[src/rtl/ibex_sec_erase_seq.sv]
// ibex_sec_erase_seq: secure-erase sequencer for the flop register file.
// Takes an erase mask and strobes sec_ers_o at most EraseWidth registers per
// cycle, lowest index first. A same-cycle writeback to a pending register
// wins: that register is dropped from the erase and never strobed.
// Optional feature macro: SEC_ERASE_STALL_EN (drives stall_o while erasing).
module ibex_sec_erase_seq #(
  parameter int NumRegs    = 32,
  parameter int EraseWidth = 4
) (
  input  logic        clk_i,
  input  logic        rst_ni,
  input  logic        req_valid_i,
  output logic        req_ready_o,
  input  logic [31:0] req_mask_i,
  input  logic        flush_i,
  input  logic        wb_we_i,
  input  logic [4:0]  wb_waddr_i,
  output logic [31:0] sec_ers_o,
  output logic        busy_o,
  output logic        done_o,
  output logic        stall_o
);

  typedef enum logic [1:0] {IDLE, ERASE, DONE} state_e;

  // x0 is hardwired and registers past NumRegs do not exist.
  function automatic logic [31:0] valid_mask();
    logic [31:0] m;
    m = '0;
    for (int i = 1; i < 32; i++) m[i] = (i < NumRegs);
    return m;
  endfunction

  localparam logic [31:0] ValidMask = valid_mask();

  state_e      state_q;
  logic [31:0] pending_q;
  logic        ready_q, busy_q, done_q;
  logic [31:0] wb_bit, cand, ers, pending_nxt;

  // One-hot of the register being written this cycle (x0 writes are ignored).
  always_comb begin
    wb_bit = '0;
    if (wb_we_i && (wb_waddr_i != 5'd0)) wb_bit[wb_waddr_i] = 1'b1;
  end

  assign cand = pending_q & ~wb_bit & ValidMask;

  // Pick the lowest-indexed EraseWidth candidates for this cycle.
  always_comb begin
    int cnt;
    cnt = 0;
    ers = '0;
    for (int i = 0; i < 32; i++) begin
      if (cand[i] && (cnt < EraseWidth)) begin
        ers[i] = 1'b1;
        cnt    = cnt + 1;
      end
    end
  end

  assign pending_nxt = pending_q & ~ers & ~wb_bit;
  assign sec_ers_o   = ((state_q == ERASE) && !flush_i) ? ers : '0;

  // Sequencer FSM with registered status outputs; flush overrides everything.
  always_ff @(posedge clk_i or negedge rst_ni) begin
    if (!rst_ni) begin
      state_q   <= IDLE;
      pending_q <= '0;
      ready_q   <= 1'b1;
      busy_q    <= 1'b0;
      done_q    <= 1'b0;
    end else if (flush_i) begin
      state_q   <= IDLE;
      pending_q <= '0;
      ready_q   <= 1'b1;
      busy_q    <= 1'b0;
      done_q    <= 1'b0;
    end else begin
      case (state_q)
        IDLE: begin
          if (req_valid_i) begin
            pending_q <= req_mask_i & ValidMask;
            ready_q   <= 1'b0;
            if ((req_mask_i & ValidMask) != '0) begin
              state_q <= ERASE;
              busy_q  <= 1'b1;
            end else begin
              state_q <= DONE;
              done_q  <= 1'b1;
            end
          end
        end
        ERASE: begin
          pending_q <= pending_nxt;
          if (pending_nxt == '0) begin
            state_q <= DONE;
            busy_q  <= 1'b0;
            done_q  <= 1'b1;
          end
        end
        DONE: begin
          state_q <= IDLE;
          ready_q <= 1'b1;
          done_q  <= 1'b0;
        end
        default: begin
          state_q   <= IDLE;
          pending_q <= '0;
          ready_q   <= 1'b1;
          busy_q    <= 1'b0;
          done_q    <= 1'b0;
        end
      endcase
    end
  end

  assign req_ready_o = ready_q;
  assign busy_o      = busy_q;
  assign done_o      = done_q;

`ifdef SEC_ERASE_STALL_EN
  assign stall_o = busy_q | (req_valid_i & ready_q);
`else
  assign stall_o = 1'b0;
`endif

endmodule

[config.mk]
export PLATFORM = ihp-sg13g2
export DESIGN_NAME = ibex_sec_erase_seq
export DESIGN_NICKNAME = d
export VERILOG_FILES = /design/src/rtl/ibex_sec_erase_seq.sv
export SDC_FILE = /design/constraint.sdc
export NUM_CORES = 1
export LEC_CHECK = 0
export ABC_AREA = 1
export BUFFER_PORTS_ARGS = -buffer_cell sg13g2_buf_2
export CORE_UTILIZATION = 55
export CTS_CLUSTER_SIZE = 8
export DETAILED_ROUTE_END_ITERATION = 10
export GPL_TIMING_DRIVEN = 1
export PLACE_DENSITY = 0.78
export SYNTH_ARGS = -nofsm -noshare
export SYNTH_HDL_FRONTEND = slang
export SYNTH_SLANG_ARGS = --single-unit
[constraint.sdc]
create_clock -name clk_i -period 10.6 [get_ports clk_i]
set_input_delay 0.53 -clock clk_i [delete_from_list [all_inputs] [get_ports clk_i]]
set_output_delay 0.53 -clock clk_i [all_outputs]
set_load 0.02 [all_outputs]
# == Word-level counts from Yosys, hierarchy flattened ==
# Cells that the tools add are included.
# classes
n_mux,86
n_eq_ne,8
n_bitwise,5
order_cmp,32
add_sub_neg,29
n_reduce_logical,43
# op_table
cell,count
$mux 32,33
$lt 32x4->1 const B,30
$add 32x2->32 const B,29
$and 32x32->32,3
$pmux 32 s3,1
$not 32->32,2
$mux 1,43
$logic_and 1x1->1,33
$logic_not 32->1,1
$reduce_bool 32->1,1
$ne 3x3->1 const B,3
$mux 2,4
$lt 5x6->1 const B,1
$reduce_and 2->1,3
$demux 1 s5,1
$ge 5x1->1 const B,1
$reduce_bool 5->1,1
$ne 2x2->1 const B,2
$pmux 1 s2,2
$pmux 2 s2,1
$reduce_and 4->1,1
$ne 3x2->1 const B,1
$pmux 1 s3,1
$reduce_and 3->1,1
other kinds (4),4
# totals
wordCells,208
reg_bits,37
inputBits,42

# == Depth between registers and ports, before layout ==
# Gate-level depths: netlist of the first run.
# logic_depth
depth_word,105
ltp_mapped,84

# == Worst setup path after synthesis of the first run ==
# No wires, ideal clock.
# synth_timing
path_type,input port to output port
from,input wb_we_i
to,output sec_ers_o[31]
t_required_ns,10.070
slack_ns,3.546
arrival_time_ns,6.524
path_stages,66
path_buffers,2
path_cell_list,inv_2 nor2_2 nand2_2 o21ai_1 inv_2 nand3_1 nand3_1 nand2_1 nand3_1 nand2_2 xnor2_1 nand4_1 nand3_1 nor2b_2 inv_1 nand2_1 inv_1 nand2_2 (+30 left out) xnor2_1 nor3_2 nor3_2 nand3_1 nand3_1 buf_4 nor2_2 nand2_2 nand3_1 xnor2_1 nand3_1 nand3_1 buf_2 xnor2_1 nand3_1 nand3_1 nand2_2 nor3_1
# synth_between
elab_chain_len,96
word_cells_on_any_way,125
classes_between,add/sub: 29; order compare: 30; mux: 33; bitwise: 2; reduce/logical: 31
# synth_rtl
element,line,rtl
"start, declared",16,"input logic wb_we_i,"
$logic_and 1x1->1 *,44,if (wb_we_i && (wb_waddr_i != 5'd0)) wb_bit[wb_waddr_i] = 1'b1;
$mux 32 *,44,
$not 32->32 *,47,assign cand = pending_q & ~wb_bit & ValidMask;
$and 32x32->32 *,47,
$mux 1,55,if (cand[i] && (cnt < EraseWidth)) begin
$lt 32x4->1,55,
$logic_and 1x1->1,55,
$mux 32,55,
(+80 left out),-,
$mux 32,55,
$lt 32x4->1,55,
$logic_and 1x1->1,55,
$mux 32,55,
$lt 32x4->1,55,
$logic_and 1x1->1 *,55,
$mux 1 *,55,
$mux 32 *,63,assign sec_ers_o = ((state_q == ERASE) && !flush_i) ? ers : '0;
"end, declared",18,"output logic [31:0] sec_ers_o,"
# Mark *: on every way between the ends. The rest lies on a longest branch, timed or not.

# == Worst setup path after layout of the first run ==
# layout_timing
from,input wb_waddr_i[3]
to,output sec_ers_o[31]
# layout_between
elab_chain_len,99
word_cells_on_any_way,131
classes_between,add/sub: 29; order compare: 32; mux: 35; bitwise: 2; reduce/logical: 33
# layout_rtl
element,line,rtl
"start, declared",17,"input logic [4:0] wb_waddr_i,"
$lt 5x6->1 (implied by the code) / $ge 5x1->1 (equally long branches),44,
$logic_and 1x1->1 (implied by the code),44,
$mux 1 (implied by the code),44,
$demux 1 s5,44,
$mux 32 *,44,
$not 32->32 *,47,
$and 32x32->32 *,47,
$mux 1,55,
(+83 left out),-,
$mux 32,55,
$lt 32x4->1,55,
$logic_and 1x1->1,55,
$mux 32,55,
$lt 32x4->1,55,
$logic_and 1x1->1 *,55,
$mux 1 *,55,
$mux 32 *,63,
# Marked as above.

==> impl_results.md, run 1 <==
* Status: complete, no violations
* Worst setup path class: in2out
* Hold depth at 2
* Gr usage total at 9.83%
* Fin. max-slew vios at 0
* Drt first pass iters at 4
* Setup ws final at 2.15 ns
* Worst Tran Pin Value at 0.368 ns
* Most frequent cell after synthesis: inv_1
* Clk root buf: buf_4
* Worst Skew at 0.00427 ns
* Worst Path Arrival at 7.92 ns
* Syn Inst Count at 650
* Worst Setup End Kind: primary output
* Slowest stage delay, CP at 0.25 ns
* Worst-path fanout max at 6
* I/O Buffers at 74
* Die W at 149 um
* Tcrit/Tclk final at 79.7%
* Chip height at 149 um
* Post-synth top flop: dfrbpq_1
* Fmax at 118 MHz
* Iteration-0 DRC Markers at 262
* Routed via count at 4,378
* Top cells by count, synth: 125 x inv_1, 83 x nand2_1, 75 x nor2_1
* GP Congestion at 0.523
* Design Area, Final at 8010 sq um
* Synth cell types at 29
* CTS buffer count at 9
* Post-synthesis sequential area ratio at 25.3%
* I/O Pins at 78
* Metal2 Wirelength at 8380 um
* HP Start: busy_o
* Slowest-stage cell, CP: nand3_1
* Antenna cells at 0
* Core ar. at 12,500 sq um
* Reg area at 1810 sq um
* Final TNS setup at 0 ns
* Cts repair resizes at 0
* Reg2reg setup slack at 3.01 ns
* Hpwl dp at 13,500 um
* R2r worst-path depth at 66
* Pre-CTS WS at 2.20 ns
* Setup violators final at 0
* Fillers at 727
* Reg2reg end: done_o
* Initial antenna violation count at 0
* Clock Sinks at 37
* Die area at 22,300 sq um
* Mapped Area at 7170 sq um
* Cell Rows at 29
* Final WL at 16,000 um
* Via/cell ratio at 5.90
* Vias in the first global route at 4,382
* Seq cells post-synth at 37
* Top cells by area, synth: dfrbpq_1 25%, inv_1 9.5%, nand2_1 8.4%
* Yosys warnings at 1
* P&R area growth vs syn at 11.6%
* First-pass GRT wire length at 25,700 um
* # Taps at 0
* WL per Instance at 21.5 um
* Worst-path clk slew at 0.04 ns
* Post-synth top area share at 25.3%
* Tightest Hold Check Type: reg2reg
* Setup Buffers After CTS at 0
* Relative slew slack at 85.3%
* DR WL Metal3 at 6820 um
* Period minus WS final at 8.45 ns
* CTS tree: done
* Final hold viol count at 0
* Metal4 wire len at 763 um
* Area post-placement at 7860 sq um
* Worst Path Required at 10.07 ns
* Layout cell share with drive strength beyond 1 at 19.3%
* Syn_area_per_cell at 11.0 sq um
* Final Hold Slack at 0.287 ns
* DRC violations left at 0
* Largest area contributor in the netlist: dfrbpq_1
* Pin count of the biggest net entering global routing at 9
* Max-fanout violation count at 0
* Post-CTS Hold Buffers at 0
* CTS max path bufs at 2
* Startpoint Class: primary input
* Worst skew pair latency at 0.22 ns
* Area of the multi-input gates at 4440 sq um
* Max Cap Viol at 0
* RSZ-0062 raised after global routing: false
* Fin nets at 783
* Post-DRT Antenna Nets at 0
* Hold Path End: busy_o
* Reg2reg start: pending_q[2]
* CP dominant cell by count: nand3_1
* Starting Density at 57.5%
* H-tree Lvls at 3
* Total gr overflow at 0
==> placed cells by master, fill, tap and decap left out, drive strengths merged <==
master    n
xnor2    22
nand2    96
a221oi   24
and2      2
nand3    48
nand4     6
nor3     39
dfrbpq   37
a21o      1
or4       1
o21ai    13
buf     110
nor2b    24
tielo     2
inv     134
nor2     90
nand3b    3
nor4     10
a21oi    60
nand2b   10
xor2      9
a22oi     1
==> metal layers <==
| metal | part of all wire [%] | global-route usage, % |
|---|---|---|
| Metal5 | 0.0063 | 0 |
| Metal4 | 4.8 | 0.331 |
| Metal3 | 43 | 15.2 |
| Metal2 | 52 | 24.9 |
==> how the worst max path moves through the flow <==
stage / from / to / slack [ns] / cells after the start
4_1_cts: wb_waddr_i[3] / sec_ers_o[31] / 2.18 / 67
3_5_place_dp: wb_waddr_i[3] / sec_ers_o[31] / 2.20 / 67
6_report: wb_waddr_i[3] / sec_ers_o[31] / 2.15 / 67
2_1_floorplan: wb_we_i / sec_ers_o[31] / 3.55 / 66
5_1_grt: wb_we_i / sec_ers_o[31] / 1.11 / 68
3_3_place_gp: wb_waddr_i[0] / sec_ers_o[31] / 2.58 / 63
==> worst max-delay path, delay by kind of cell <==
family / cells / cell delay [ns]
buffers and inverters: 9 / 0.60
AOI/OAI and AO/OA: 1 / 0.23
and+or+nand+nor: 51 / 5.80
xor gates and xnor gates: 6 / 0.76
==> cell type report <==
type | instances | share of cell area (%)
Clock buffer | 9 | 1.63
Clock inverter | 3 | 0.204
Inverter | 131 | 9.04
Multi-Input combinational cell | 459 | 55.5
Sequential cell | 37 | 22.6
Tie cell | 2 | 0.181
Timing Repair Buffer | 101 | 10.8
==> flip-flops by register name (all words and copies together) (netlist names) <==
register     count
req_ready_o      1
state_q          2
pending_q       32
busy_o           1
done_o           1
==> per-stage QoR <==
step / utilization [%] / std cells
after floorplan: - / 651
after global placement: 63.0 / 730
after detailed placement: 63.0 / 730
after CTS: 64.2 / 742
after global routing: 64.2 / 742
final: 64.2 / 742
==> kinds of logic (layout without fill, tap and decap cells) <==
| family | count (synthesis) | count (layout) | synth area share [%] |
|---|---|---|---|
| AND/OR/NAND/NOR | 329 | 329 | 41.2 |
| buffers and inverters | 153 | 244 | 12.7 |
| AO/OA/AOI/OAI | 99 | 99 | 14.4 |
| flip-flops | 37 | 37 | 25.3 |
| XOR/XNOR | 31 | 31 | 6.27 |
| other | 1 | 2 | 0.101 |
Power of run 1 is not shown: default switching activity piles up to over one toggle a cycle in this logic, so the estimate is an artifact.
==> run 2, diff against run 1 <==
--- a/config.mk
+++ b/config.mk
@@ -7,11 +7,11 @@
 export LEC_CHECK = 0
 export ABC_AREA = 1
 export BUFFER_PORTS_ARGS = -buffer_cell sg13g2_buf_2
-export CORE_UTILIZATION = 55
+export CORE_UTILIZATION = 53
 export CTS_CLUSTER_SIZE = 8
 export DETAILED_ROUTE_END_ITERATION = 10
 export GPL_TIMING_DRIVEN = 1
-export PLACE_DENSITY = 0.78
+export PLACE_DENSITY = 0.79
 export SYNTH_ARGS = -nofsm -noshare
 export SYNTH_HDL_FRONTEND = slang
 export SYNTH_SLANG_ARGS = --single-unit
==> constraint.sdc (replaced) <==
create_clock -name clk_i -period 7.5 [get_ports clk_i]
set_input_delay 0.375 -clock clk_i [delete_from_list [all_inputs] [get_ports clk_i]]
set_output_delay 0.375 -clock clk_i [all_outputs]
set_load 0.02 [all_outputs]
==> run 2 against run 1 <==
Against the previous run:
- the flow now finishes with violations (negative setup slack)
- sequential cell count is the same
- non-clock buffer count rose by 72
- clock skew rose by 0.0011 ns
- clock-buffer cell count is the same
- via count is 6.4% higher
- cell count grew 9.7%
- design area increased by 8.9%
- setup slack lost 2.4 ns
- register-to-register slack lost 2.8 ns
- core utilization up 2.2 points
- first-iteration DRC count is 5.7% higher
- worst hold slack is essentially flat
- critical endpoint is now sec_ers_o[30]
- largest cell class unchanged
==> impl_results.md, run 2 (synthesis results as in run 1) <==
* DRC violations left at 0 (unchanged)
* GP Congestion at 0.517 (-1.2%)
* RSZ-0062 raised after global routing: true
* Metal4 wire len at 868 um (+14%)
* Worst-path clk slew at 0.04 ns (about the same)
* Starting Density at 54.7% (-2.8 points)
* Fin. max-slew vios at 0 (unchanged)
* Area post-placement at 7900 sq um (+0.55%)
* Worst Skew at 0.00536 ns (+0.00110 ns)
* Via/cell ratio at 5.72 (-3.0%)
* Setup violators final at 3 (+3)
* Fmax at 129 MHz
* Worst-path fanout max at 4 (-2)
* Tightest Hold Check Type: reg2reg
* Status: finished with violations
* Worst Path Required at 7.12 ns (-2.95 ns)
* Metal2 Wirelength at 9220 um (+10%)
* Violated checks: negative setup slack
* Die area at 22,900 sq um (+2.9%)
* Tcrit/Tclk final at 103%
* P&R area growth vs syn at 21.5%
* Final Hold Slack at 0.287 ns (+0.000161 ns)
* Final WL at 16,900 um (+6.1%)
* CTS max path bufs at 2 (unchanged)
* Clk root buf: buf_4
* Gr usage total at 9.60% (-0.22 points)
* Most common cell after layout, fill and taps aside: inv_1
* Period minus WS final at 7.74 ns
* I/O Pins at 78 (unchanged)
* Worst setup path class: in2out
* WL per Instance at 20.8 um (-3.3%)
* Largest regs: pending_q x32, state_q x2
* Antenna cells at 0 (unchanged)
* CP delay by family, top: simple AND/OR/NAND/NOR gates
* Worst skew pair latency at 0.22 ns (about the same)
* Worst Setup End Kind: primary output
* Setup ws final at -0.241 ns (-2.39 ns)
* Hold depth at 2 (unchanged)
* CTS buffer count at 9 (unchanged)
* Reg2reg start: pending_q[2]
* Fin nets at 855 (+9.2%)
* Pin count of the biggest net entering global routing at 9 (unchanged)
* Design Area, Final at 8720 sq um (+8.9%)
* Relative slew slack at 84.8% (-0.47 points)
* R2r worst-path depth at 68 (+3.0%)
* Cell Rows at 30 (+3.4%)
* Final hold viol count at 0 (unchanged)
* Initial antenna violation count at 0 (unchanged)
* I/O Buffers at 74 (unchanged)
* # Taps at 0 (unchanged)
* Vias in the first global route at 4,523 (+3.2%)
* First-pass GRT wire length at 26,500 um (+3.3%)
* Die W at 151 um (+1.4%)
* Routed via count at 4,660 (+6.4%)
* Commonest non-fill, non-tap cells in the layout: 125 x inv_1, 83 x buf_2, 83 x buf_1
* Total gr overflow at 0 (unchanged)
* Core ar. at 13,100 sq um (+5.2%)
* Worst Path Arrival at 7.37 ns (-0.55 ns)
* Post-CTS Hold Buffers at 0 (unchanged)
* Iteration-0 DRC Markers at 277 (+5.7%)
* Post-DRT Antenna Nets at 0 (unchanged)
* DR WL Metal3 at 6810 um (-0.12%)
* Startpoint Class: primary input
* H-tree Lvls at 3 (unchanged)
* Slowest stage delay, CP at 0.18 ns (-0.07 ns)
* Clock Sinks at 37 (unchanged)
* Crit path buffers/inverters at 16 (+7)
* Worst Setup SP: wb_we_i
* HP Start: pending_q[0]
* Final TNS setup at -0.513 ns (-0.513 ns)
* Max Cap Viol at 0 (unchanged)
* Chip height at 151 um (+1.4%)
* CTS tree: done
* Max reg flops at 32 (unchanged)
* CP dominant cell by count: nand3_1
* Worst Tran Pin Value at 0.380 ns (+0.0118 ns)
* Max-fanout violation count at 0 (unchanged)
* Drt first pass iters at 5 (+1)
* Slowest-stage cell, CP: nand3_1
* Most flop-heavy register: pending_q
* Number of cells on the critical path at 71 (+6.0%)
* Hpwl dp at 13,300 um (-0.98%)
* Layout cell share with drive strength beyond 1 at 22.9% (+3.6 points)
==> run 2: final timing paths <==
check / slack [ns] / end
setup / recovery: -0.24 / sec_ers_o[30]
hold / removal: 0.29 / pending_q[0]
setup reg to reg: 0.22 / pending_q[30]
hold reg to reg: 0.29 / pending_q[0]
max in group asynchronous: 6.63 / state_q[1]
min in group asynchronous: 0.56 / state_q[0]
==> run 2: worst min-delay path: cells and delay by family (launching register included) <==
family,cells,cell delay [ns]
buf+inv,1,0.05
flops,1,0.17
compound gates,1,0.04
==> run 2: per-layer routing <==
layer	vias to the layer above	track usage, %	share of wire, %
Metal1	2444	-	-
Metal2	2055	25.6	54
Metal3	156	14.1	40
Metal4	5	0.138	5.1
Metal5	-	0	0.19
==> run 2: layout make-up <==
type                    count  area [sq um]
multi-input cells         459          4560
fillers                   730          4400
flip-flops and latches     37          1810
repair buffers            173          1460
inverters                 131           729
clock buffers               9           131
clock inverters             3          16.3
tie cells                   2          14.5
==> run 2: what timing repair did <==
item                       CTS  global route
resized for setup            6            23
setup buffers               35            31
pin swaps                    9            28
cloned                       0             0
setup endpoints to repair    6            14
==> run 2: stage by stage <==
step	worst slack [ns]	cells	utilization (%)
finish	-0.241	814	66.4
global route	-0.890	814	66.4
CTS	0.0145	783	63.9
detailed placement	-0.336	736	60.2
global placement	-0.0339	736	60.2
floorplan	0.756	651	-
Power of run 2 is left out for the same reason.
==> run 3, diff against run 2 <==
--- a/config.mk
+++ b/config.mk
@@ -12,6 +12,7 @@
 export DETAILED_ROUTE_END_ITERATION = 10
 export GPL_TIMING_DRIVEN = 1
 export PLACE_DENSITY = 0.79
+export REMOVE_ABC_BUFFERS = 1
 export SYNTH_ARGS = -nofsm -noshare
 export SYNTH_HDL_FRONTEND = slang
 export SYNTH_SLANG_ARGS = --single-unit
==> run 3 against run 2 <==
Against the previous run:
- the flow still finishes with violations (negative setup slack)
- design area rose by 2.6%
- critical endpoint is now sec_ers_o[31]
- via count rose by 5.1%
- register-to-register slack got worse by 0.14 ns
==> impl_results.md, run 3 (synthesis results as in run 1) <==
* Status: finished with violations
* Violated checks: negative setup slack
* Most common cell after layout, fill and taps aside: inv_1
* Worst Path Required at 7.12 ns (about the same)
* Clock Sinks at 37 (unchanged)
* Pre-CTS WS at -0.507 ns (-0.171 ns)
* Worst setup path class: in2out
* Post-CTS Hold Buffers at 0 (unchanged)
* Worst Path Arrival at 7.49 ns (+0.12 ns)
* CTS max path bufs at 2 (unchanged)
* Worst-path fanout max at 4 (unchanged)
* Slowest stage delay, CP at 0.18 ns (about the same)
* First-pass GRT wire length at 26,900 um (+1.5%)
* Initial antenna violation count at 0 (unchanged)
* Slowest-stage cell, CP: nand3_1
* Clk root buf: buf_4
* Iteration-0 DRC Markers at 342 (+23%)
* Total gr overflow at 0 (unchanged)
* Period minus WS final at 7.87 ns (+0.129 ns)
* WL per Instance at 21.3 um (+2.4%)
* Drt first pass iters at 4 (-1)
* Crit path buffers/inverters at 18 (+2)
* Hold depth at 2 (unchanged)
* RSZ-0062 raised after global routing: true
* Core Util, Final at 68.2% (+1.7 points)
* Pin count of the biggest net entering global routing at 9 (unchanged)
* Worst Tran Pin Value at 0.451 ns (+0.0702 ns)
* Finished Layout Cells at 835 (+2.6%)
* Reg area at 1810 sq um (unchanged)
* Setup violators final at 8 (+5)
* Number of cells on the critical path at 80 (+13%)
* Hpwl dp at 13,500 um (+1.1%)
* Cell Rows at 30 (unchanged)
* Worst Skew at 0.00552 ns (+0.000157 ns)
* P&R area growth vs syn at 24.7%
* R2r worst-path depth at 79 (+16%)
* Vias in the first global route at 4,452 (-1.6%)
* DRC violations left at 0 (unchanged)
* Tcrit/Tclk final at 105% (+1.7 points)
* Final WL at 17,800 um (+5.0%)
* Reg2reg start: pending_q[2]
* Startpoint Class: primary input
* Area of the multi-input gates at 4590 sq um (+0.72%)
* Starting Density at 54.7% (unchanged)
* Tightest Hold Check Type: reg2reg
* Via/cell ratio at 5.87 (+2.5%)
* Fillers at 737 (+0.96%)
* Post-DRT Antenna Nets at 0 (unchanged)
* CTS buffer count at 9 (unchanged)
* Worst Setup End Kind: primary output
* Core ar. at 13,100 sq um (unchanged)
* H-tree Lvls at 3 (unchanged)
* GP Congestion at 0.524 (+1.4%)
* Chip height at 151 um (unchanged)
* CP dominant cell by count: nand3_1
* Cells after DPL at 739 (+0.41%)
* CTS tree: done
* HP Start: pending_q[0]
* CP delay by family, top: simple AND/OR/NAND/NOR gates
* Fin. max-slew vios at 0 (unchanged)
* Worst skew pair latency at 0.22 ns (about the same)
* Largest regs: pending_q x32, state_q x2
* Most flop-heavy register: pending_q
* Die area at 22,900 sq um (unchanged)
* Die W at 151 um (unchanged)
* Final hold viol count at 0 (unchanged)
* Fmax at 127 MHz (-1.6%)
* Commonest non-fill, non-tap cells in the layout: 125 x inv_1, 101 x buf_1, 83 x buf_2
* Fin nets at 876 (+2.5%)
* I/O Buffers at 74 (unchanged)
* Gr usage total at 9.86% (+0.26 points)
* Max reg flops at 32 (unchanged)
* I/O Pins at 78 (unchanged)
* Layout cell share with drive strength beyond 1 at 23.8% (+0.98 points)
* Max Cap Viol at 0 (unchanged)
* Routed via count at 4,898 (+5.1%)
* Antenna cells at 0 (unchanged)
* Worst Setup SP: wb_we_i
* Relative slew slack at 82.0% (-2.8 points)
* Setup ws final at -0.369 ns (-0.129 ns)
* Worst-path clk slew at 0.04 ns (about the same)
* Max-fanout violation count at 0 (unchanged)
* # Taps at 0 (unchanged)
==> run 3: cell types whose count changed in the layout (fill, tap and decap cells not counted), sizes merged <==
cell / delta
buf: +21
==> run 3: timing repair <==
| item | in CTS | in global routing |
|---|---|---|
| pin swaps | 25 | 51 |
| setup buffers | 51 | 35 |
| endpoints found under the setup margin | 10 | 14 |
| resized for setup | 15 | 31 |
==> run 3: path summary, 6_finish.rpt <==
path	slack, ns	end
worst max-delay path	-0.37	sec_ers_o[31]
worst min-delay path	0.27	pending_q[0]
worst max register to register	0.08	done_o
worst min register to register	0.27	pending_q[0]
max in group asynchronous	6.54	pending_q[10]
min in group asynchronous	0.39	pending_q[25]
==> run 3: area by class of cell <==
type / count / area share (%)
Timing Repair Buffer: 194 / 18.4
Inverter: 131 / 8.16
Clock inverter: 3 / 0.183
Clock buffer: 9 / 1.46
Tie cell: 2 / 0.162
Multi-Input combinational cell: 459 / 51.3
Sequential cell: 37 / 20.3
==> run 3: per-stage QoR <==
step	hold slack, ns	cell area (sq um)	setup TNS (ns)
floorplan	0.249	6990	0
global placement	0.259	7930	-0.0792
detailed placement	0.261	7930	-3.89
CTS	0.274	8570	0
global route	0.296	8940	-9.02
finish	0.274	8940	-1.68
==> run 3: worst register-to-register path: cells and delay by family, from the launching register on <==
family | cells | stage delay (ns)
buffers and inverters | 15 | 1.34
XOR/XNOR | 5 | 0.64
AND/OR/NAND/NOR | 58 | 4.98
AO/OA/AOI/OAI | 1 | 0.10
flip-flops | 1 | 0.20
==> run 3: routing by layer <==
layer	part of all wire (%)	global-route usage, %	wire length [um]
Metal2	56	28.2	9890
Metal3	38	13.0	6720
Metal4	6.6	0.296	1180
Metal5	0	0	0
Power of run 3 is left out for the same reason.
